[config.mk]
export PLATFORM = ihp-sg13g2
export DESIGN_NAME = cpu_sequencer
export DESIGN_NICKNAME = d
export VERILOG_FILES = /design/src/rtl/cpu_pkg.sv /design/src/rtl/cond_eval.sv /design/src/rtl/cpu_sequencer.sv
export SDC_FILE = /design/constraint.sdc
export NUM_CORES = 1
export LEC_CHECK = 0
export ABC_AREA = 0
export BUFFER_PORTS_ARGS = -buffer_cell sg13g2_buf_4
export CAP_MARGIN = 20
export CORE_UTILIZATION = 35
export CTS_CLUSTER_SIZE = 5
export DETAILED_ROUTE_END_ITERATION = 10
export HOLD_SLACK_MARGIN = 0.06
export PLACE_DENSITY = 0.73
export SYNTH_ARGS = -nofsm -noshare
export SYNTH_HDL_FRONTEND = slang
export SYNTH_HIERARCHICAL = 1
export SYNTH_SLANG_ARGS = --single-unit
[constraint.sdc]
create_clock -name Clk -period 1.65 [get_ports Clk]
set_clock_uncertainty 0.15 [all_clocks]
set_input_delay 0 -clock Clk [delete_from_list [all_inputs] [get_ports Clk]]
set_output_delay 0 -clock Clk [all_outputs]
set_load 0.01 [all_outputs]
[src/rtl/cpu_pkg.sv]
// Shared definitions for the CPU sequencer: opcodes, condition codes,
// FSM state encoding and instruction field positions.
package cpu_pkg;

  localparam logic [3:0] OP_LDR  = 4'b1100;
  localparam logic [3:0] OP_STR  = 4'b1101;
  localparam logic [3:0] OP_B    = 4'b1110;
  localparam logic [3:0] OP_HALT = 4'b1111;

  localparam logic [3:0] COND_EQ = 4'b0000;
  localparam logic [3:0] COND_NE = 4'b0001;
  localparam logic [3:0] COND_CS = 4'b0010;
  localparam logic [3:0] COND_CC = 4'b0011;
  localparam logic [3:0] COND_MI = 4'b0100;
  localparam logic [3:0] COND_PL = 4'b0101;
  localparam logic [3:0] COND_VS = 4'b0110;
  localparam logic [3:0] COND_VC = 4'b0111;
  localparam logic [3:0] COND_HI = 4'b1000;
  localparam logic [3:0] COND_LS = 4'b1001;
  localparam logic [3:0] COND_GE = 4'b1010;
  localparam logic [3:0] COND_LT = 4'b1011;
  localparam logic [3:0] COND_GT = 4'b1100;
  localparam logic [3:0] COND_LE = 4'b1101;
  localparam logic [3:0] COND_AL = 4'b1110;
  localparam logic [3:0] COND_NV = 4'b1111;

  typedef enum logic [2:0] {
    ST_IDLE, ST_FETCH, ST_DECODE, ST_EXEC, ST_MEM, ST_WB, ST_HALT
  } state_t;

  localparam int COND_MSB = 31, COND_LSB = 28;
  localparam int OPC_MSB  = 27, OPC_LSB  = 24;
  localparam int S_BIT    = 23;
  localparam int DEST_MSB = 22, DEST_LSB = 19;
  localparam int SRC2_MSB = 18, SRC2_LSB = 15;
  localparam int SRC1_MSB = 14, SRC1_LSB = 11;
  localparam int SHR_MSB  = 10, SHR_LSB  = 6;
  localparam int MOV_MSB  = 18, MOV_LSB  = 3;

  function automatic logic is_alu(input logic [3:0] opc);
    return !(opc == OP_LDR || opc == OP_STR || opc == OP_B || opc == OP_HALT);
  endfunction

endpackage

[src/rtl/cond_eval.sv]
// ARM-style condition check of an instruction's cond field against {N,Z,C,V}.
module cond_eval
  import cpu_pkg::*;
(
  input  logic [3:0] cond,
  input  logic [3:0] flag,
  output logic       pass
);
  logic n, z, c, v;
  assign {n, z, c, v} = flag;

  always_comb begin
    pass = 1'b0;
    case (cond)
      COND_EQ: pass = z;
      COND_NE: pass = !z;
      COND_CS: pass = c;
      COND_CC: pass = !c;
      COND_MI: pass = n;
      COND_PL: pass = !n;
      COND_VS: pass = v;
      COND_VC: pass = !v;
      COND_HI: pass = c && !z;
      COND_LS: pass = !c || z;
      COND_GE: pass = (n == v);
      COND_LT: pass = (n != v);
      COND_GT: pass = !z && (n == v);
      COND_LE: pass = z || (n != v);
      COND_AL: pass = 1'b1;
      default: pass = 1'b0;
    endcase
  end
endmodule

[src/rtl/cpu_sequencer.sv]
// Multi-cycle instruction sequencer: fetch, conditional decode, execute,
// optional memory access and register write-back.
module cpu_sequencer
  import cpu_pkg::*;
#(
  parameter int              PC_W     = 8,
  parameter logic [PC_W-1:0] RESET_PC = 8'h00
) (
  input  logic            Clk,
  input  logic            Reset_n,
  input  logic            Start,
  input  logic [31:0]     Instr,
  input  logic            Mem_Ready,
  input  logic [15:0]     Mem_Addr,
  input  logic [3:0]      New_Flag,
  output logic            Ram_Enable,
  output logic            Ram_RW,
  output logic [15:0]     Ram_Address,
  output logic            Reg_We,
  output logic            Mem_Enable,
  output logic [3:0]      Flag,
  output logic [PC_W-1:0] PC,
  output logic [31:0]     IR,
  output logic            Busy,
  output logic            Halted
);
  state_t     state;
  logic [3:0] opc;
  logic       pass;

  assign opc = IR[OPC_MSB:OPC_LSB];

  cond_eval u_cond (
    .cond (IR[COND_MSB:COND_LSB]),
    .flag (Flag),
    .pass (pass)
  );

  always_ff @(posedge Clk or negedge Reset_n) begin
    if (!Reset_n) begin
      state <= ST_IDLE;
      PC    <= RESET_PC;
      IR    <= '0;
      Flag  <= '0;
    end else begin
      case (state)
        ST_IDLE:  if (Start) state <= ST_FETCH;
        ST_FETCH: if (Mem_Ready) begin
          IR    <= Instr;
          state <= ST_DECODE;
        end
        ST_DECODE: if (pass) state <= ST_EXEC;
        else begin
          PC    <= PC + PC_W'(1);
          state <= ST_FETCH;
        end
        ST_EXEC: begin
          case (opc)
            OP_LDR, OP_STR: state <= ST_MEM;
            OP_B: begin
              PC    <= IR[MOV_LSB +: PC_W];
              state <= ST_FETCH;
            end
            OP_HALT: state <= ST_HALT;
            default: begin
              if (IR[S_BIT]) Flag <= New_Flag;
              PC    <= PC + PC_W'(1);
              state <= ST_FETCH;
            end
          endcase
        end
        ST_MEM: if (Mem_Ready) begin
          if (opc == OP_LDR) state <= ST_WB;
          else begin
            PC    <= PC + PC_W'(1);
            state <= ST_FETCH;
          end
        end
        ST_WB: begin
          PC    <= PC + PC_W'(1);
          state <= ST_FETCH;
        end
        default: state <= ST_HALT;
      endcase
    end
  end

  // Strobes decode from state (and IR) only, so the async reset clears them at once.
  always_comb begin
    Ram_Enable  = (state == ST_FETCH) || (state == ST_MEM);
    Ram_RW      = (state == ST_FETCH) || (state == ST_MEM && opc == OP_LDR);
    Ram_Address = '0;
    if (state == ST_FETCH)    Ram_Address = 16'(PC);
    else if (state == ST_MEM) Ram_Address = Mem_Addr;
    Reg_We      = (state == ST_EXEC && is_alu(opc)) || (state == ST_WB);
    Mem_Enable  = (state == ST_MEM);
    Busy        = (state != ST_IDLE) && (state != ST_HALT);
    Halted      = (state == ST_HALT);
  end
endmodule
==> metrics, run 1 <==
status finished clean; R2R Path End PC[3]; Crit Reg-Reg Startpoint Flag[3]; TritonCTS buffer count 9; number of port buffers between 100 and 150; grt Metal4 use 0%; crit start category register; Tmin final 1.58 ns; worst stage delay on the critical path 0.21 ns; Post-layout nets ~480; switching share of power 13.3%; critical path's slowest cell dfrbpq_2; DP HPWL 8.66 mm; RD Place Congestion 0.537; busiest metal layer after global routing Metal2; number of remaining DRC errors 0; worst slack at placement 0.0525 ns; Worst Hold Class primary input to output port; core area 12300 µm²; # diodes 0; row count 29; commonest non-fill, non-tap cells in the layout 131 x buf_4, 48 x dlygate4sd3_1, 43 x dfrbpq_1; critical path type register to register; area of the multi-input gates 1870 µm²; clock buffer depth 2; GR Layer Usage Metal3 10.8%; Psw 0.280 mW; relative slew slack 84.7%; worst ir drop on vdd 2.73 mV; fraction of layout cells with a size suffix above 1 between 30% and 40%; Seq/Total Area, Yosys around half; WP data required 1.61 ns; Final Cycle Share around 96%; pin count of the biggest net entering global routing 9; # setup viols final 0; Pins Over Slew Limit 0; io pins 122; Starting DRT DRC Count 195; Syn. warnings 4; Die Height 148 µm; setup tns final 0 ns; Fin Hold WS around 0.093 ns; final hold violation count 0; Congestion Overflow GR 0; Post-Synthesis Cells roughly 230; Antenna Violating Nets Remaining 0; H-tree levels 3; worst reg2reg setup slack 0.07 ns; initial antenna violation count 0; vias in the first global route 2474; Initial DRT Pass Iterations 4; Die ar. roughly 22000 µm²; CP Cell Sequence xnor2_1, o21ai_1, a221oi_1, nor2_1, xnor2_1, or2_1, nand3_1, buf_4, o21ai_1, o21ai_1, o21ai_1; Arrival @ worst endpoint 1.54 ns; measured slew at the worst slew-check pin 0.384 ns; Crit path top cell by count o21ai_1; Seq. cell area 2310 µm²; first-pass GRT wire length 17.6 mm; final worst-path setup slack 0.0698 ns; RSZ-0062 raised after global routing yes; CTS clock-pin slew for the worst setup and hold paths 0.04 ns; Worst Hold Launch Mem_Addr[4]; power share of the clock group 20.8%; CP bufs+invs 1; pwr/cell area 295 nW/µm²; fillcell total 620; clk root buf buf_4; GR Util Metal2 approximately a fifth; CTS tree done; post-route cell area 7150 µm²; Crit. path cell count 11; Synth-to-Final Area Change 61.0%; hold path depth 4; Tot GR Track Use 7.33%; dominant synthesized flop cell dfrbpq_1; delay-heaviest family, CP compound AO/OA/AOI/OAI gates; Register-to-Register Path Depth 11; synthesized flop and latch total 47; Max Cap Viol 0; Comb power frac 8.1%; Synth Cell Area ~4400 µm²; WL/cell 27.3 µm; Synth top area share 51.9%; clk sinks 47; Leak Pwr 395 nW; Total Wirelength 11.6 mm; Synth Area per Inst 19.0 µm²; total internal power 1.83 mW; Chip Width 148 µm; DP Area 6200 µm²; Initial Utilization 36.0%; Netlist cell types 33; Syn Nets 289; most common cell after layout, fill and taps aside buf_4; num tapcells 0; max-fanout violation count 0; via/cell ratio roughly 5.4; hold endpoint Ram_Address[4]; ranking of synthesized cells by area dfrbpq_1 52%, mux2_1 15%, o21ai_1 6.3%; largest fanout on the critical path 8; Synth area leader dfrbpq_1; Vias 2318; part of the power in registers a little under three quarters; Fmax achieved between 600 and 700 MHz; CP Capture Type register; worst skew pair latency about 0.23 ns
[timing repair]
| item | CTS | global route |
|---|---|---|
| gates resized for setup | 0 | 6 |
| hold endpoints to repair | 63 | 0 |
| hold buffers | 48 | 0 |
| endpoints found under the setup margin | 0 | 8 |
| setup buffers | 0 | 0 |
[per-stage QoR]
| step | std cells | util, % | power (mW) |
|---|---|---|---|
| floorplan | 233 | - | 1.53 |
| global placement | 368 | 50.4 | 1.61 |
| detailed placement | 368 | 50.4 | 1.62 |
| CTS | 426 | 57.8 | 2.12 |
| global route | 426 | 58.0 | 2.17 |
| finish | 426 | 58.0 | 2.11 |
[worst max path at each step]
stage,start,endpoint,slack (ns)
after floorplan,Flag[0],PC[0],0.18
after global placement,Flag[0],PC[2],0.13
after detailed placement,Flag[3],PC[3],0.05
after CTS,Flag[0],PC[3],0.04
after global routing,Flag[2],PC[3],-0.05
final,Flag[3],PC[3],0.07
[worst reg2reg max path, delay by kind of cell (launching register included)]
family / cells / stage delay [ns]
AOI/OAI and AO/OA: 5 / 0.51
and+or+nand+nor: 3 / 0.26
xor gates and xnor gates: 2 / 0.23
DFF: 1 / 0.21
buffers and inverters: 1 / 0.13
[power by group through the flow]
stage	registers (mW)	clock network [mW]	logic, mW
detailed placement	1.52	0	0.0969
global placement	1.52	0	0.0950
CTS	1.50	0.452	0.168
floorplan	1.52	0	0.00745
global route	1.50	0.493	0.181
finish	1.50	0.439	0.170
[synthesized netlist by cell type, drive strengths merged, types with 5 or more instances]
library cell / number
mux2: 36
a21oi: 9
dfrbpq: 47
and2: 12
a22oi: 12
buf: 12
nor3: 5
o21ai: 31
inv: 12
nor2: 19
nand2: 8
nor2b: 7
[sequential cells by signal, indices dropped and copies added, names as in the netlist]
name   count
state      3
Flag       4
PC         8
IR        32
[routing by layer]
| metal | routed length, µm | up-vias |
|---|---|---|
| Metal1 | - | 1255 |
| Metal2 | 6430 | 1023 |
| Metal3 | 5020 | 40 |
| Metal4 | 163 | 0 |
| Metal5 | 0 | - |
[logic make-up after synthesis]
kind of cell	count (synthesis)	share of synthesized area, %
AO/OA/AOI/OAI	54	11.7
multiplexers	36	14.7
AND/OR/NAND/NOR	70	14.8
buffers and inverters	24	6.21
XOR/XNOR	2	0.654
flip-flops	47	51.9
[final cells by class]
type                    count  share of cell area [%]
clock buffers               9                    1.83
repair buffers            195                    38.6
inverters                  12                   0.940
clock inverters             1                  0.0762
multi-input cells         162                    26.2
flip-flops and latches     47                    32.3
No activity file was read; power rests on OpenSTA's default activity.
==> inputs of run 2 (changes only) <==
Settings changed: PLACE_DENSITY 0.73 to 0.75.
Clock period 1.65 ns to 1.3 ns, I/O delays scaled along.
==> run 2 against run 1 <==
- the flow now finishes with violations (negative setup slack)
- die area stayed put
- clock power rose by 42%
- sequential share of layout area shrank 1.4 points
- worst setup slack worse by 0.31 ns
- non-clock buffer count grew 32
- register-to-register slack worse by 0.31 ns
- final area increased by 4.7%
- critical path depth stayed put
- sequential power increased by 27%
- worst hold slack worse by 0.0019 ns
- critical endpoint unchanged
==> metrics, run 2 (synthesis results as in run 1) <==
status finished, violations left; failing checks negative setup slack; clock buffer depth 2; most common cell after layout, fill and taps aside buf_4; worst skew pair latency around 0.23 ns; first-pass GRT wire length 19.2 mm; pin count of the biggest net entering global routing 9; final hold violation count 0; Max Cap Viol 0; power share of the clock group between 20% and 30%; setup tns final -1.78 ns; Largest Register IR; Antenna Violating Nets Remaining 0; Initial DRT Pass Iterations 4; largest fanout on the critical path 8; Worst Hold Class primary input to output port; clk root buf buf_4; Synth-to-Final Area Change 68.6%; measured slew at the worst slew-check pin 0.233 ns; Starting DRT DRC Count 192; Total Wirelength 12.6 mm; CTS clock-pin slew for the worst setup and hold paths around 0.05 ns; Pins Over Slew Limit 0; Register-to-Register Path Depth 11; Post-Route Utilization 60.8%; via/cell ratio 5.34; final worst-path setup slack -0.244 ns; Tmin final approximately 1.5 ns; TritonCTS buffer count 9; # setup viols final 9; fraction of layout cells with a size suffix above 1 between 30% and 40%; clk sinks 47; Fmax achieved 648 MHz; relative slew slack 90.7%; WP data required around 1.3 ns; RD Place Congestion ~0.53; io pins ~120; Largest register FFs 32; Chip Width 148 µm; CTS tree done; RSZ-0062 raised after global routing yes; switching share of power a little over an eighth; critical path type register to register; worst ir drop on vdd 6.26 mV; Tot GR Track Use ~8%; Initial Utilization a little over a third; Comb power frac 8.0%; Die ar. 21800 µm²; H-tree levels 3; Leak Pwr 381 nW; row count 29; crit start category register; DP HPWL 9.16 mm; number of port buffers 121; CP Capture Type register; number of remaining DRC errors 0; fillcell total 600; # diodes 0; commonest non-fill, non-tap cells in the layout 131 x buf_4, 50 x buf_1, 47 x dlygate4sd3_1; beginning of the critical path Flag[0]; Congestion Overflow GR 0; WL/cell ~27 µm; total power 2.75 mW; Die Height 148 µm; part of the power in registers between 60 and 70%; Final Cycle Share 119%; initial antenna violation count 0; biggest regs IR x32, PC x8, Flag x4; max-fanout violation count 0; pwr/cell area 367 nW/µm²; Post-layout nets 515; core area approximately 12000 µm²; vias in the first global route 2560; num tapcells 0; R2R Path End PC[3]; Arrival @ worst endpoint 1.50 ns; worst reg2reg setup slack -0.24 ns; Crit Reg-Reg Startpoint Flag[0]; CP Capture Point PC[3]; Psw 0.374 mW; total internal power about 2.4 mW; Vias 2478
[run 2: cell type report]
cell class	count	area (µm²)	area share, %
clock buffer	15	174	2.33
timing repair buffer	227	3060	40.8
inverter	12	68.9	0.921
sequential	47	2310	30.9
clock inverter	1	5.44	0.0727
multi-input combinational	162	1870	24.9
[run 2: critical path, cell delays in order (launching register included)]
cell      delay, ns
dfrbpq_2       0.20
xnor2_1        0.13
o21ai_1        0.08
a221oi_1       0.16
nor2_1         0.06
xnor2_1        0.09
or2_1          0.09
nand3_1        0.14
buf_8          0.13
o21ai_1        0.05
o21ai_1        0.08
o21ai_1        0.04
[run 2: worst min-delay path by stage]
stage | startpoint | endpoint | slack [ns] | depth (start not counted)
4_1_cts | Mem_Addr[6] | Ram_Address[6] | 0.09 | 4
6_report | Mem_Addr[1] | Ram_Address[1] | 0.09 | 4
3_5_place_dp | Instr[23] | IR[23] | 0.02 | 3
3_3_place_gp | Instr[23] | IR[23] | 0.01 | 3
5_1_grt | Mem_Addr[3] | Ram_Address[3] | 0.11 | 4
2_1_floorplan | Mem_Addr[10] | Ram_Address[10] | -0.08 | 1
[run 2: repair_timing]
item                                    4_1_cts  5_1_grt
setup buffers                                 1        5
endpoints found under the hold margin        55        0
endpoints found under the setup margin        9       28
cloned                                        0        0
hold buffers                                 47        0
pin swaps                                     2        4
resized for setup                             1       10
[run 2: power groups by stage]
stage / Sequential (mW) / Combinational (mW) / Clock [mW]
floorplan: 1.93 / 0.00945 / 0
global placement: 1.93 / 0.124 / 0
detailed placement: 1.93 / 0.126 / 0
CTS: 1.90 / 0.217 / 0.646
global route: 1.90 / 0.233 / 0.705
finish: 1.90 / 0.220 / 0.625
[run 2: per-stage QoR]
step                      cell area [µm²]  instances  hold WS (ns)  worst slack [ns]
after floorplan                      4440        233       -0.0793            -0.116
after global placement               6470        396        0.0122            -0.153
after detailed placement             6470        396        0.0208            -0.208
after CTS                            7430        460        0.0942            -0.230
after global routing                 7480        464         0.106            -0.395
final                                7480        464        0.0915            -0.244
[run 2: metal layers]
layer	wire length (µm)	vias to the layer above	global-route usage, %
Metal2	7240	1088	22.0
Metal3	5110	63	11.1
Metal1	-	1327	-
Metal5	0	-	0
Metal4	235	0	0.0423
==> inputs of run 3 (changes only) <==
Settings changed: SETUP_SLACK_MARGIN from default to 0.2.
==> run 3 against run 2 <==
- the run ends with negative hold slack, negative setup slack unresolved
- first-iteration DRC count is 10% higher
- register-to-register slack better by 0.02 ns
- total power is 0.53% lower
- sequential share of layout area is 1.9 points lower
- global-route usage is 0.14 points lower
- sequential power hardly changed
- flip-flop and latch count stayed put
- non-clock buffer count is 11 higher
- utilization is 4.3 points higher
- critical path type unchanged
- critical endpoint is now PC[7]
- largest cell class unchanged
- largest power group unchanged
==> metrics, run 3 (synthesis results as in run 1) <==
Die ar. 21800 µm²; CTS tree done; biggest regs IR x32, PC x8, Flag x4; fraction of layout cells with a size suffix above 1 40.8%; Register-to-Register Path Depth 11; number of port buffers about 120; initial antenna violation count 0; clk root buf buf_4; crit start category register; status finished, violations left; final worst-path setup slack -0.222 ns; Post-layout nets around 530; Total Wirelength approximately 13 mm; CP Cell Sequence xnor2_1, o21ai_1, a221oi_1, nor2_1, xnor2_1, or2_1, nand3_1, buf_2, o21ai_1, o21ai_1, o21ai_1; vias in the first global route ~2600; row count 29; beginning of the critical path Flag[3]; WL/cell 27.3 µm; CP Capture Type register; Crit Reg-Reg Startpoint Flag[3]; WL Metal3 5.14 mm; Max Cap Viol 0; clock buffer depth 2; Die Height 148 µm; TritonCTS buffer count 9; WP data required 1.25 ns; most common cell after layout, fill and taps aside buf_4; critical path type register to register; RD Place Congestion 0.547; via/cell ratio 5.40; Initial DRT Pass Iterations 4; R2R Path End PC[7]; Largest Register IR; measured slew at the worst slew-check pin 0.237 ns; worst reg2reg setup slack -0.22 ns; commonest non-fill, non-tap cells in the layout 116 x buf_4, 54 x buf_1, 37 x dfrbpq_1, 37 x dlygate4sd3_1, 36 x mux2_1; Starting DRT DRC Count about 210; Pins Over Slew Limit 0; # setup viols final 9; Crit path top cell by count o21ai_1; RSZ-0062 raised after global routing yes; H-tree levels 3; relative slew slack between 90% and 100%; largest fanout on the critical path 4; Initial Utilization 36.0%; worst ir drop on vdd 5.29 mV; pin count of the biggest net entering global routing 9; hold-fix buffers at CTS 37; clk sinks 47; Leak Pwr 361 nW; Worst Hold Class primary input to register; io pins 122; DP HPWL between 9 and 10 mm; total power 2.73 mW; critical path's slowest cell dfrbpq_2; core area 12300 µm²; CTS clock-pin slew for the worst setup and hold paths 0.05 ns; worst slack at placement -0.226 ns; number of remaining DRC errors 0; worst skew pair latency approximately 0.23 ns; Arrival @ worst endpoint 1.47 ns; Congestion Overflow GR 0; hold path depth 3; Metal4 WL post-DR ~350 µm; Fin Hold WS -0.0939 ns; Tot GR Track Use 7.82%; # diodes 0; first-pass GRT wire length 18.9 mm; Largest register FFs 32; pwr/cell area ~340 nW/µm²; Fmax achieved 657 MHz; wl on Metal2 7.47 mm; final hold violation count 3; max-fanout violation count 0; failing checks negative hold slack, negative setup slack; Vias 2566; worst stage delay on the critical path roughly 0.19 ns; Antenna Violating Nets Remaining 0; CP Capture Point PC[7]; Chip Width about 150 µm; Tmin final 1.52 ns; setup tns final -1.74 ns; Final Cycle Share 117%; num tapcells 0; Synth-to-Final Area Change 80.5%
==> run 3: metal layers <==
layer   share of wire [%]  track usage [%]  vias to the layer above
Metal5                  0                0                        -
Metal4                2.7            0.254                        0
Metal3                 40             11.2                       71
Metal2                 58             21.0                     1149
Metal1                  -                -                     1346
==> run 3: layout make-up <==
class,count,area (µm²)
Fill cell,576,4300
Sequential cell,47,2320
Clock inverter,1,5.44
Inverter,12,74.4
Clock buffer,15,174
Multi-Input combinational cell,162,1930
Timing Repair Buffer,238,3510
==> run 3: how the worst min path moves through the flow <==
| stage | startpoint | end |
|---|---|---|
| after floorplan | Mem_Addr[10] | Ram_Address[10] |
| after global placement | Instr[23] | IR[23] |
| after detailed placement | Instr[23] | IR[23] |
| after CTS | Mem_Ready | state[0] |
| after global routing | Mem_Ready | state[1] |
| final | Mem_Ready | state[1] |
==> run 3: power breakdown <==
| part | internal, mW | switching (mW) |
|---|---|---|
| clock | 0.308 | 0.319 |
| combinational | 0.146 | 0.0559 |
| sequential | 1.90 | 0 |
| total | 2.36 | 0.375 |
==> run 3: stage by stage <==
stage / std cells / utilization [%] / area, µm²
floorplan: 233 / - / 4540
global placement: 397 / 52.6 / 6480
detailed placement: 397 / 52.6 / 6480
CTS: 466 / 62.9 / 7750
global route: 475 / 65.1 / 8010
finish: 475 / 65.1 / 8010
==> run 3: critical path, delay by kind of cell, from the launching register on <==
family / cells / cell delay, ns
AND/OR/NAND/NOR: 3 / 0.31
XOR/XNOR: 2 / 0.22
buffers and inverters: 1 / 0.13
flip-flops: 1 / 0.19
AO/OA/AOI/OAI: 5 / 0.39
==> run 3: what timing repair did <==
item,4_1_cts,5_1_grt
resized for setup,48,29
pin swaps,21,16
setup buffers,16,9
endpoints found under the hold margin,49,3
cloned,0,0
setup endpoints to repair,59,68
